<file path="config.mk">
export PLATFORM = asap7
export DESIGN_NAME = hdlc_rx_bus_master
export DESIGN_NICKNAME = d
export VERILOG_FILES = /design/src/rtl/hdlc_rx_bus_master.sv
export SDC_FILE = /design/constraint.sdc
export NUM_CORES = 1
export LEC_CHECK = 0
export ABC_CLOCK_PERIOD_IN_PS = 370
export BUFFER_PORTS_ARGS = -buffer_cell BUFx4_ASAP7_75t_R
export CORE_UTILIZATION = 25
export CORNER = TC
export DETAILED_ROUTE_END_ITERATION = 10
export PLACE_DENSITY = 0.55
export SETUP_SLACK_MARGIN = 50.0
export SLEW_MARGIN = 20
export SYNTH_ARGS = -nofsm -noshare
export SYNTH_HDL_FRONTEND = slang
export SYNTH_SLANG_ARGS = --single-unit
</file>
<file path="constraint.sdc">
# times in ps, capacitances in fF
create_clock -name Clk -period 370 [get_ports Clk]
set_input_delay 37 -clock Clk [delete_from_list [all_inputs] [get_ports Clk]]
set_output_delay 37 -clock Clk [all_outputs]
set_load 1 [all_outputs]
</file>
<file path="src/rtl/hdlc_rx_bus_master.sv">
// Register-bus initiator that drains received frames from the Hdlc Rx side.
// Ready frames are streamed byte by byte. Errored or empty frames are dropped through Rx_Drop.
module hdlc_rx_bus_master #(
    parameter logic [2:0] ADDR_RXSC    = 3'h2,
    parameter logic [2:0] ADDR_RXBUFF  = 3'h3,
    parameter logic [2:0] ADDR_RXLEN   = 3'h4,
    parameter int         READ_LATENCY = 1,
    parameter int         POLL_GAP     = 4
) (
    input  logic        Clk,
    input  logic        Rst,
    input  logic        Enable,
    input  logic        FCSen,
    output logic [2:0]  Address,
    output logic        WriteEnable,
    output logic        ReadEnable,
    output logic [7:0]  DataIn,
    input  logic [7:0]  DataOut,
    output logic [7:0]  M_Data,
    output logic        M_Valid,
    input  logic        M_Ready,
    output logic        M_Last,
    output logic        M_Error,
    output logic [15:0] FrameCnt,
    output logic [15:0] DropCnt,
    output logic        Busy
);

    typedef enum logic [3:0] {
        IDLE, POLL_RD, POLL_WT, LEN_RD, LEN_WT, DAT_RD, DAT_WT, DAT_OUT, DROP
    } state_t;

    localparam logic [1:0] WAIT_INIT = 2'(READ_LATENCY - 1);
    localparam logic [7:0] GAP_INIT  = 8'(POLL_GAP);

    state_t      state, state_nx;
    logic [7:0]  gap_cnt, gap_nx;
    logic [1:0]  wait_cnt, wait_nx;
    logic [7:0]  remaining, remaining_nx;
    logic [2:0]  addr_nx;
    logic        we_nx, re_nx, mvalid_nx, mlast_nx, merr_nx;
    logic [7:0]  din_nx, mdata_nx;
    logic [15:0] frame_nx, drop_nx;

    always_ff @(posedge Clk or negedge Rst) begin
        if (!Rst) begin
            state       <= IDLE;
            gap_cnt     <= 8'd0;
            wait_cnt    <= 2'd0;
            remaining   <= 8'd0;
            Address     <= 3'd0;
            WriteEnable <= 1'b0;
            ReadEnable  <= 1'b0;
            DataIn      <= 8'd0;
            M_Data      <= 8'd0;
            M_Valid     <= 1'b0;
            M_Last      <= 1'b0;
            M_Error     <= 1'b0;
            FrameCnt    <= 16'd0;
            DropCnt     <= 16'd0;
            Busy        <= 1'b0;
        end else begin
            state       <= state_nx;
            gap_cnt     <= gap_nx;
            wait_cnt    <= wait_nx;
            remaining   <= remaining_nx;
            Address     <= addr_nx;
            WriteEnable <= we_nx;
            ReadEnable  <= re_nx;
            DataIn      <= din_nx;
            M_Data      <= mdata_nx;
            M_Valid     <= mvalid_nx;
            M_Last      <= mlast_nx;
            M_Error     <= merr_nx;
            FrameCnt    <= frame_nx;
            DropCnt     <= drop_nx;
            Busy        <= (state_nx != IDLE);
        end
    end

    // Strobes are computed one state ahead so that they show up registered during the RD/DROP states.
    always_comb begin
        state_nx     = state;
        gap_nx       = gap_cnt;
        wait_nx      = wait_cnt;
        remaining_nx = remaining;
        addr_nx      = Address;
        we_nx        = 1'b0;
        re_nx        = 1'b0;
        din_nx       = DataIn;
        mdata_nx     = M_Data;
        mvalid_nx    = M_Valid;
        mlast_nx     = M_Last;
        merr_nx      = 1'b0;
        frame_nx     = FrameCnt;
        drop_nx      = DropCnt;

        case (state)
            IDLE: begin
                // Launch on the cycle the gap would reach zero, giving exactly POLL_GAP idle cycles.
                if (Enable && gap_cnt <= 8'd1) begin
                    state_nx = POLL_RD;
                    gap_nx   = 8'd0;
                    re_nx    = 1'b1;
                    addr_nx  = ADDR_RXSC;
                end else if (gap_cnt != 8'd0) begin
                    gap_nx = gap_cnt - 8'd1;
                end
            end
            POLL_RD: begin
                state_nx = POLL_WT;
                wait_nx  = WAIT_INIT;
            end
            POLL_WT: begin
                if (wait_cnt != 2'd0) begin
                    wait_nx = wait_cnt - 2'd1;
                end else if (!DataOut[0]) begin
                    state_nx = IDLE;
                    gap_nx   = GAP_INIT;
                end else if (|DataOut[4:2]) begin
                    state_nx = DROP;
                    we_nx    = 1'b1;
                    addr_nx  = ADDR_RXSC;
                    din_nx   = {2'b00, FCSen, 3'b000, 1'b1, 1'b0};
                    merr_nx  = 1'b1;
                end else begin
                    state_nx = LEN_RD;
                    re_nx    = 1'b1;
                    addr_nx  = ADDR_RXLEN;
                end
            end
            LEN_RD: begin
                state_nx = LEN_WT;
                wait_nx  = WAIT_INIT;
            end
            LEN_WT: begin
                if (wait_cnt != 2'd0) begin
                    wait_nx = wait_cnt - 2'd1;
                end else if (DataOut == 8'd0) begin
                    state_nx = DROP;
                    we_nx    = 1'b1;
                    addr_nx  = ADDR_RXSC;
                    din_nx   = {2'b00, FCSen, 3'b000, 1'b1, 1'b0};
                    merr_nx  = 1'b1;
                end else begin
                    state_nx     = DAT_RD;
                    remaining_nx = DataOut;
                    re_nx        = 1'b1;
                    addr_nx      = ADDR_RXBUFF;
                end
            end
            DAT_RD: begin
                state_nx = DAT_WT;
                wait_nx  = WAIT_INIT;
            end
            DAT_WT: begin
                if (wait_cnt != 2'd0) begin
                    wait_nx = wait_cnt - 2'd1;
                end else begin
                    state_nx  = DAT_OUT;
                    mdata_nx  = DataOut;
                    mvalid_nx = 1'b1;
                    mlast_nx  = (remaining == 8'd1);
                end
            end
            DAT_OUT: begin
                if (M_Ready) begin
                    mvalid_nx    = 1'b0;
                    mlast_nx     = 1'b0;
                    remaining_nx = remaining - 8'd1;
                    if (remaining == 8'd1) begin
                        state_nx = IDLE;
                        frame_nx = FrameCnt + 16'd1;
                        gap_nx   = GAP_INIT;
                    end else begin
                        state_nx = DAT_RD;
                        re_nx    = 1'b1;
                        addr_nx  = ADDR_RXBUFF;
                    end
                end
            end
            DROP: begin
                state_nx = IDLE;
                drop_nx  = DropCnt + 16'd1;
                gap_nx   = GAP_INIT;
            end
            default: state_nx = IDLE;
        endcase
    end

endmodule

</file>
== Word level (Yosys, flattened, before mapping) ==
Index checks and enable logic that the tools add are counted.

* Add/sub/neg operators: 5
* Eq/ne operators: 23
* Multiplexer cells: 58
* Reduce and logical (&&, ||, !) cells: 23
* $mul: 0
* Magnitude comparators: 1
* Bitwise logic cells: 1
* Divide/modulo/power cells: 0
* Shifts and indexed selects: 0

{| class="wikitable"
|+ Operator list
! kind !! count
|-
| $mux W8 || 14
|-
| $add A16 B1 Y16 const B || 2
|-
| $mux W4 || 8
|-
| $pmux W4 S8 || 1
|-
| $pmux W8 S2 || 2
|-
| $pmux W8 S4 || 1
|-
| $mux W3 || 8
|-
| $ne A2 B2 Y1 const B || 12
|-
| $mux W1 || 17
|-
| $eq A4 B3 Y1 const B || 4
|-
| $sub A8 B1 Y8 const B || 2
|-
| $pmux W3 S4 || 1
|-
| $reduce_and A6 Y1 || 2
|-
| $reduce_bool A4 Y1 || 3
|-
| $reduce_bool A2 Y1 || 5
|-
| $reduce_or A3 Y1 || 3
|-
| $eq A4 B2 Y1 const B || 2
|-
| $eq A8 B1 Y1 const B || 1
|-
| $le A8 B1 Y1 const B || 1
|-
| $logic_not A8 Y1 || 1
|-
| $reduce_bool A8 Y1 || 1
|-
| $reduce_and A7 Y1 || 1
|-
| $pmux W1 S2 || 3
|-
| $reduce_and A3 Y1 || 2
|-
| 13 further kinds || 14
|}

* Bits in registers: 78
* Latch bits: 0
* Input port bits: 13
* Output and inout bits: 57
* Bits in writable memories: 0
* ROM bits: 0
* Logic and storage cells: 125
* Memories: 0

== Longest topological paths before layout ==
Gate-level depths: netlist of the first run.

* Word-level depth: 6
* Mapped depth: 8
* Mapped depth without buffers: 5

== Worst setup path after synthesis of the first run ==
Ideal clock, no wire load.

* Path type: reg-to-reg
* Start point: register state[0]
* End point: register remaining[3]
* Stages on the path, launching flop included: 9
* Library setup time: 27.2 ps
* Data arrival time: 285.9 ps
* Period minus slack after synthesis: 313.1 ps
* Data required time: 342.8 ps
* Buffers on the path: 3
* Setup slack: 56.9 ps
* Cell sequence: DFFASRHQNx1 BUFx6f BUFx2 INVx1 OR4x1 OA21x2 BUFx2 OA211x2 OAI22x1

* Cells in the longest elaborated chain, start to end: 3
* Elaborated cells on any way between the ends: 8
* Classes of those cells: eq/ne (5); mux (1); reduce/logical (2)

{| class="wikitable"
|+ RTL lines
! what !! RTL line !! text
|-
| start, declared || 36 || <nowiki>state_t state, state_nx;</nowiki>
|-
| start signal, assigned || 63 || <nowiki>state <= state_nx;</nowiki>
|-
| $eq A4 B3 Y1 || 98 || <nowiki>case (state)</nowiki>
|-
| $ne A2 B2 Y1 (no line) / $reduce_bool A2 Y1 (equally long branches) || n/a ||
|-
| $reduce_and A4 Y1 (no line) || n/a ||
|-
| end signal, assigned || 66 || <nowiki>remaining <= remaining_nx;</nowiki>
|-
| end, declared || 39 || <nowiki>logic [7:0] remaining, remaining_nx;</nowiki>
|}

Several ways; a longest one is shown, not always the timed one.
A chain may end at the register's enable or synchronous reset.

== Final worst setup path of the first run ==
* Start point: register remaining[2]
* End point: register FrameCnt[15]

* Cells in the longest elaborated chain, start to end: 2

{| class="wikitable"
|+ RTL lines
! what !! RTL line !! text
|-
| $eq A8 B1 Y1 || 171 || <nowiki>if (remaining == 8'd1) begin</nowiki>
|-
| $reduce_and A3 Y1 (no line) || n/a ||
|-
| end signal, assigned || 75 || <nowiki>FrameCnt <= frame_nx;</nowiki>
|-
| end, declared || 24 || <nowiki>output logic [15:0] FrameCnt,</nowiki>
|}

Every way passes these cells.

==> metrics.txt, run 1 <==
FP Rows=56; Vias/cell=6.34; DR pass1 iterations=4; Syn Inst Count=408; Most Used Layer, Global Route=M2; max-slew violations=0; Area Overhead vs Synth=25.3%; Yosys top cell by area=DFFASRHQNx1; Routed wire per std cell=1.84 um; chip height=17.4 um; Setup CP Type=reg -> reg; reg2reg end=FrameCnt[15]; routed wire length=1240 um; CTS Sinks=71; flops & latches, synth=71; unrepaired setup endpoints after global routing=false; Async S/R FF share, synth=100%; number of inserted diodes=0; Worst-Margin Slew=187 ps; min cycle time layout=315 ps; M3 Use GR=9.95%; Die W=17.4 um; yosys warns=1; RePlAce Congestion=0.537; R2R Path Start=remaining[2]; CP Launch Type=flop; Rel. slew slack=41.7%; max cap viols=0; Crit. End Element=flop; CTS Root Cell=BUFx4; Port Buffers=63; # fillers=1092; placed cells=642; M3 WL=618 um; htree depth=3; clock latency at the later pin of the worst-skew pair=65 ps; Final Hold Vio Count=1; vias=4283; Post-Syn Area per Cell=0.145 um^2; Initial Util=25.6%; M4 global-route usage=1.96%; share of Yosys cell area claimed by the top area cell type=45.4%; largest fanout on the critical path=7; Num CTS Buffers=9; pwr dens=12900 mW/mm^2; # IOs=70; first-pass GRT wire length=1990 um; R2R Setup Slk=55 ps; Hold Worst Slack=-2.09 ps; Iteration-0 DRC Markers=137; failing checks=negative hold slack; clk buf depth=2; r2r worst-path depth=5; GRT overflow=0; most frequent cells in the layout=BUFx4 (72), DFFASRHQNx1 (71), TIEHIx1 (71), INVx1 (62), XNOR2x2 (22); # DRC=0; Core Area=232 um^2; largest net degree at the start of global routing=72; dpl hpwl=933 um; Max Fclk=3.17 GHz; Unique masters post-synth=35; sequential cell area=26.9 um^2; Clk pin slew, worst setup/hold paths=25 ps; WP data required=418 ps; leading cell type in the layout, fill and taps excluded=BUFx4; die area=303 um^2; M4 WL=102 um; final cell count without fillers=676; period utilization=85.2%; Multi-input gate area=27.3 um^2; Final Net Count=572; Pleak=58.6 nW; CTS tree=done; Worst IR Drop VDD=2.88 mV; Overall Global Routing Usage=5.06%; skew final=4.58 ps; run status=finished with violations; sequential area share after synthesis=45.4%; main area contributors after synthesis=DFFASRHQNx1 (45%), XNOR2x2 (5.9%), INVx1 (4.6%); share of layout cells above drive strength 1=33.9%; vias in the first global route=3976; Setup TNS=0 ps; Mapped Area=59.3 um^2; worst min path class=in -> async; ANT nets after route=0; M2 wire length=484 um; ys flop type=DFFASRHQNx1; setup violators final=0; WP data arrival=364 ps; M2 usage=11.5%
critical path, cell delays in order, from the launching register on:
cell	delay, ps
DFFASRHQNx1	75
AND4x1	38
AND5x2	56
AND4x2	56
AND5x1	46
XNOR2x2	25
cell type report:
class	count	share of cell area, %
Clock buffer	10	1.33
Clock inverter	6	0.746
Inverter	63	3.73
Multi-Input combinational cell	245	36.8
Sequential cell	71	36.2
Tap cell	112	4.39
Tie cell	77	4.53
Timing Repair Buffer	92	12.3
registers in the layout, summed over array words and instances, names as in the netlist:
signal	flops
M_Valid	1
gap_cnt	8
M_Error	1
Address	3
remaining	8
state	3
M_Data	8
wait_cnt	2
Busy	1
DataIn	2
DropCnt	16
FrameCnt	16
M_Last	1
ReadEnable	1
repair_timing:
item                       in CTS  in global routing
setup endpoints to repair      27                  6
pin swaps                       0                  1
hold endpoints to repair        5                  1
setup buffers                   6                  6
hold buffers                    5                  1
gates resized for setup         1                  1
Yosys cell counts, types with 2 or more instances:
master and number:
OR4x1 10, NAND2x1 21, XNOR2x2 22, NOR2x1 12, AO21x1 15, OA21x2 15
OR5x1 7, OR3x1 17, AND3x1 17, OAI22x1 14, OR2x2 11, AOI22x1 3
XNOR2x1 3, BUFx2 21, AND2x2 16, AO221x1 2, AND4x1 17, BUFx6f 3
NOR3x1 3, INVx1 62, DFFASRHQNx1 71, NAND3x1 3, AND5x1 2, OA211x2 12
AOI21x1 9, OAI21x1 9, BUFx3 3
metrics by stage:
stage	utilization, %	worst slack, ps	power [mW]	instance area (um^2)
after floorplan	-	56.9	0.699	62.6
after global placement	30.7	35.6	0.786	71.1
after detailed placement	30.7	33.3	0.788	71.1
after CTS	31.8	49.9	0.955	73.7
after global routing	32.0	49.8	0.999	74.3
final	32.0	54.8	0.961	74.3
per-layer routing:
layer  share of wire, %  vias to the layer above
M1                    -                     1600
M2                   39                     2419
M3                   50                      217
M4                  8.2                       47
M5                  2.8                        0
M6                    0                        0
M7                    0                        -
cells by family (layout without fill, tap and decap cells):
kind of cell,Yosys count,count (layout),share of synthesized area [%]
other cells,2,77,0.147
simple gates,138,138,22.9
compound gates,82,82,16.3
buf+inv,90,171,8.43
xor+xnor,25,25,6.83
flops,71,71,45.4
worst max-delay path by stage:
stage / from / endpoint / slack, ps / cells past startpoint
final: remaining[2] / FrameCnt[15] / 55 / 5
after global routing: remaining[2] / FrameCnt[15] / 50 / 5
after CTS: remaining[1] / FrameCnt[15] / 50 / 5
after detailed placement: state[2] / gap_cnt[5] / 33 / 6
after global placement: state[2] / gap_cnt[6] / 36 / 6
after floorplan: state[0] / remaining[3] / 57 / 8
power by group:
part / internal, mW / switching, mW
sequential: 0.264 / 0.0499
combinational: 0.253 / 0.249
clock: 0.0549 / 0.0891
total: 0.572 / 0.389
No activity file was read; power rests on OpenSTA's default activity.
==> run 2, diff against run 1 <==
--- a/config.mk
+++ b/config.mk
@@ -11,6 +11,7 @@
 export CORNER = TC
 export DETAILED_ROUTE_END_ITERATION = 10
 export PLACE_DENSITY = 0.55
+export REMOVE_ABC_BUFFERS = 1
 export SETUP_SLACK_MARGIN = 50.0
 export SLEW_MARGIN = 20
 export SYNTH_ARGS = -nofsm -noshare
==> metrics.txt, run 2 (synthesis gave the netlist of run 1 again) <==
Vias/cell=6.42; M4 WL=108 um; leading cell type in the layout, fill and taps excluded=BUFx4; WP data arrival=365 ps; Rel. slew slack=41.0%; RePlAce Congestion=0.547; clock latency at the later pin of the worst-skew pair=65 ps; Area Overhead vs Synth=25.8%; max-slew violations=0; Setup TNS=0 ps; r2r worst-path depth=6; final cell count without fillers=676; Combinational Power Share=51.3%; worst min path class=in -> reg; period utilization=85.9%; Iteration-0 DRC Markers=126; FP Rows=56; die area=303 um^2; Overall Global Routing Usage=5.15%; Num CTS Buffers=9; skew final=3.96 ps; ANT nets after route=0; run status=complete, no violations; max cap viols=0; share of layout cells above drive strength 1=34.6%; min cycle time layout=318 ps; Worst-Margin Slew=189 ps; Int Pwr=0.598 mW; Setup CP Type=reg -> reg; Core Area=232 um^2; most frequent cells in the layout=BUFx4 (72), DFFASRHQNx1 (71), TIEHIx1 (71), INVx1 (61), XNOR2x2 (22); M2 wire length=500 um; # DRC=0; placed cells=642; Clk pin slew, worst setup/hold paths=23 ps; Worst IR Drop VDD=2.54 mV; setup violators final=0; R2R Path Start=state[1]; Port Buffers=63; Psw=0.382 mW; pwr dens=13100 mW/mm^2; largest net degree at the start of global routing=72; htree depth=3; Max Fclk=3.15 GHz; DR pass1 iterations=4; vias in the first global route=4039; WP data required=417 ps; Final Hold Vio Count=0; crit path launch=state[1]; M3 WL=634 um; Crit. End Element=flop; vias=4337; unrepaired setup endpoints after global routing=true; Largest regs=DropCnt (16), FrameCnt (16); clock power share=16.7%; Initial Util=25.6%; CTS Sinks=71; Die W=17.4 um; largest fanout on the critical path=18; # IOs=70; Power Total=0.980 mW; Sequential Power Share=32.0%; Final Net Count=573; Pleak=59.0 nW; GRT overflow=0; number of inserted diodes=0; R2R Setup Slk=52 ps; CP Launch Type=flop; Hold Worst Slack=3.64 ps; clk buf depth=2; routed wire length=1290 um; crit path to=DropCnt[13]; dpl hpwl=943 um; reg2reg end=DropCnt[13]; CTS tree=done; Routed wire per std cell=1.91 um; chip height=17.4 um; CTS Root Cell=BUFx4; first-pass GRT wire length=2010 um; sw frac=39.0%
[run 2: changes by cell type in the layout (fill, tap and decap cells not counted), sizes merged]
cell   previous run  this run
INV              69        65
BUF             102       105
OA222             1         2
[run 2: timing repair]
| item | CTS | global route |
|---|---|---|
| setup buffers | 2 | 9 |
| setup endpoints to repair | 9 | 16 |
| pin swaps | 0 | 3 |
| hold endpoints to repair | 4 | 6 |
| hold buffers | 4 | 3 |
| resized for setup | 2 | 6 |
| gates cloned | 0 | 1 |
[run 2: metrics by stage]
stage | setup WS [ps] | util, % | instance area, um^2
final | 52.3 | 32.2 | 74.6
after global routing | 45.0 | 32.2 | 74.6
after CTS | 50.3 | 31.6 | 73.3
after detailed placement | 39.4 | 30.6 | 71.0
after global placement | 42.9 | 30.6 | 71.0
after floorplan | -38.3 | - | 60.4
[run 2: power groups by stage]
stage          registers (mW)  clock network (mW)  logic (mW)
3_5_place_dp            0.326                   0       0.463
4_1_cts                 0.317               0.167       0.473
3_3_place_gp            0.325                   0       0.459
2_1_floorplan           0.343                   0       0.327
6_report                0.314               0.163       0.502
5_1_grt                 0.317               0.175       0.523
[run 2: worst max-delay path, stage by stage, from the launching register on]
cell and delay [ps]:
DFFASRHQNx1 60, BUFx4f 34, NAND3x2 19, OR5x1 51, OR5x2 70, OR4x1 47, XNOR2x1 14
[run 2: final cells by class]
type	instances	area (um^2)
fill	1132	157
tie	77	3.37
sequential	71	26.9
clock inverter	2	0.146
timing repair buffer	92	8.92
tap	112	3.27
inverter	63	2.78
multi-input combinational	246	27.6
clock buffer	13	1.65
[run 2: per-layer routing]
metal	part of all wire [%]	vias up	track usage, %
M4	8.4	54	1.95
M6	0	0	0
M7	0	-	0
M1	-	1608	-
M2	39	2468	11.4
M5	3.6	0	1.94
M3	49	207	10.0
[run 2: how the worst min path moves through the flow]
stage,from,end,depth (start not counted)
3_3_place_gp,DataIn[1],DataIn[1],1
5_1_grt,DataOut[3],remaining[3],3
4_1_cts,DataOut[3],remaining[3],3
6_report,DataOut[3],remaining[3],3
3_5_place_dp,DataIn[1],DataIn[1],1
2_1_floorplan,Rst,Address[0],0
==> run 3, diff against run 2 <==
--- a/config.mk
+++ b/config.mk
@@ -6,11 +6,11 @@
 export NUM_CORES = 1
 export LEC_CHECK = 0
 export ABC_CLOCK_PERIOD_IN_PS = 370
-export BUFFER_PORTS_ARGS = -buffer_cell BUFx4_ASAP7_75t_R
 export CORE_UTILIZATION = 25
 export CORNER = TC
 export DETAILED_ROUTE_END_ITERATION = 10
-export PLACE_DENSITY = 0.55
+export DONT_BUFFER_PORTS = 1
+export PLACE_DENSITY = 0.53
 export REMOVE_ABC_BUFFERS = 1
 export SETUP_SLACK_MARGIN = 50.0
 export SLEW_MARGIN = 20
==> metrics.txt, run 3 (synthesis gave the netlist of run 1 again) <==
run status=complete, no violations; Die W=17.4 um; Iteration-0 DRC Markers=65; # DRC=0; die area=303 um^2; worst min path class=in -> reg; Port Buffers=0; WP depth=6; max-slew violations=0; clock power share=17.4%; CTS tree=done; Rel. slew slack=59.9%; dpl hpwl=925 um; crit path launch=state[2]; Hold Path Cell Cnt=2; r2r worst-path depth=6; number of inserted diodes=0; Pleak=49.4 nW; WP data required=417 ps; largest net degree at the start of global routing=66; Max Fclk=3.20 GHz; ANT nets after route=0; Routed wire per std cell=1.99 um; # IOs=70; Num CTS Buffers=9; WP data arrival=360 ps; min cycle time layout=313 ps; Hold Crit Start=DataOut[0]; Crit. End Element=flop; slack of the critical path=57.4 ps; DR pass1 iterations=4; # fillers=1066; period utilization=84.5%; skew final=3.87 ps; Setup CP Type=reg -> reg; buffers and inverters on the worst path=1; Setup TNS=0 ps; Vias/cell=6.45; clock latency at the later pin of the worst-skew pair=64 ps; CTS Root Cell=BUFx4; share of layout cells above drive strength 1=29.4%; final cell count without fillers=640; chip height=17.4 um; pwr dens=13600 mW/mm^2; CP Launch Type=flop; largest fanout on the critical path=11; vias in the first global route=3887; Largest regs=DropCnt (16), FrameCnt (16); CTS Sinks=71; Psw=0.376 mW; most frequent cells in the layout=DFFASRHQNx1 (71), TIEHIx1 (71), INVx1 (62), BUFx2 (31), BUFx3 (24); Core Area=232 um^2; Slowest-stage cell, CP=DFFASRHQNx1; Area Overhead vs Synth=18.4%; Final Net Count=536; critical path cell sequence=BUFx3, OR2x2, OR3x1, OA222x2, OA211x2, OAI22x1; Final Hold Vio Count=0; Place WS=36.6 ps; sw frac=39.5%; clk buf depth=2; vias=4125; Initial Util=25.6%; Int Pwr=0.577 mW; GRT overflow=0; max cap viols=0; Sequential Power Share=32.9%; Power Total=0.952 mW; Clk pin slew, worst setup/hold paths=23 ps; CP max stage delay=76 ps; Worst IR Drop VDD=2.96 mV; RePlAce Congestion=0.549; placed cells=583; crit path to=gap_cnt[4]; reg2reg end=gap_cnt[4]; Combinational Power Share=49.7%; Worst-Margin Slew=128 ps; unrepaired setup endpoints after global routing=true; R2R Setup Slk=57 ps; CP delay by family, top=compound AO/OA/AOI/OAI gates; R2R Path Start=state[2]; FP Rows=56; Overall Global Routing Usage=5.17%; htree depth=3; first-pass GRT wire length=1990 um; routed wire length=1280 um; setup violators final=0
[run 3: power by group through the flow]
stage / registers (mW) / clock network [mW] / logic, mW
global route: 0.317 / 0.177 / 0.495
floorplan: 0.343 / 0 / 0.327
CTS: 0.315 / 0.170 / 0.465
finish: 0.313 / 0.166 / 0.473
detailed placement: 0.333 / 0 / 0.411
global placement: 0.332 / 0 / 0.409
[run 3: cell type report]
cell class / instances / area (um^2) / share of cell area [%]
multi-input combinational: 245 / 27.3 / 38.9
sequential: 71 / 26.9 / 38.3
timing repair buffer: 56 / 4.75 / 6.77
tie: 77 / 3.37 / 4.79
tap: 112 / 3.27 / 4.65
inverter: 63 / 2.77 / 3.94
clock buffer: 15 / 1.75 / 2.49
clock inverter: 1 / 0.0875 / 0.125
[run 3: worst min path at each step]
stage	end	slack [ps]
after global routing	state[1]	2
final	state[1]	5
after CTS	M_Data[0]	0.9
after detailed placement	DropCnt[12]	17
after global placement	DropCnt[12]	17
after floorplan	Address[0]	16
[run 3: through the flow]
step	cell area [um^2]	hold slack, ps	util (%)
global placement	64.9	17.2	28.0
global route	70.2	1.56	30.3
CTS	69.8	0.858	30.1
floorplan	60.4	15.8	-
detailed placement	64.9	17.2	28.0
finish	70.2	5.35	30.3
[run 3: what timing repair did]
item / CTS / global route
hold endpoints to repair: 89 / 1
hold buffers: 28 / 1
cloned: 0 / 0
setup buffers: 8 / 4
setup endpoints to repair: 19 / 8
pin swaps: 0 / 1
[run 3: layer usage]
metal  wire [um]  global-route usage (%)
M7             0                       0
M6             0                       0
M5            36                    1.40
M4           137                    2.60
M3           632                    10.3
M2           470                    10.9
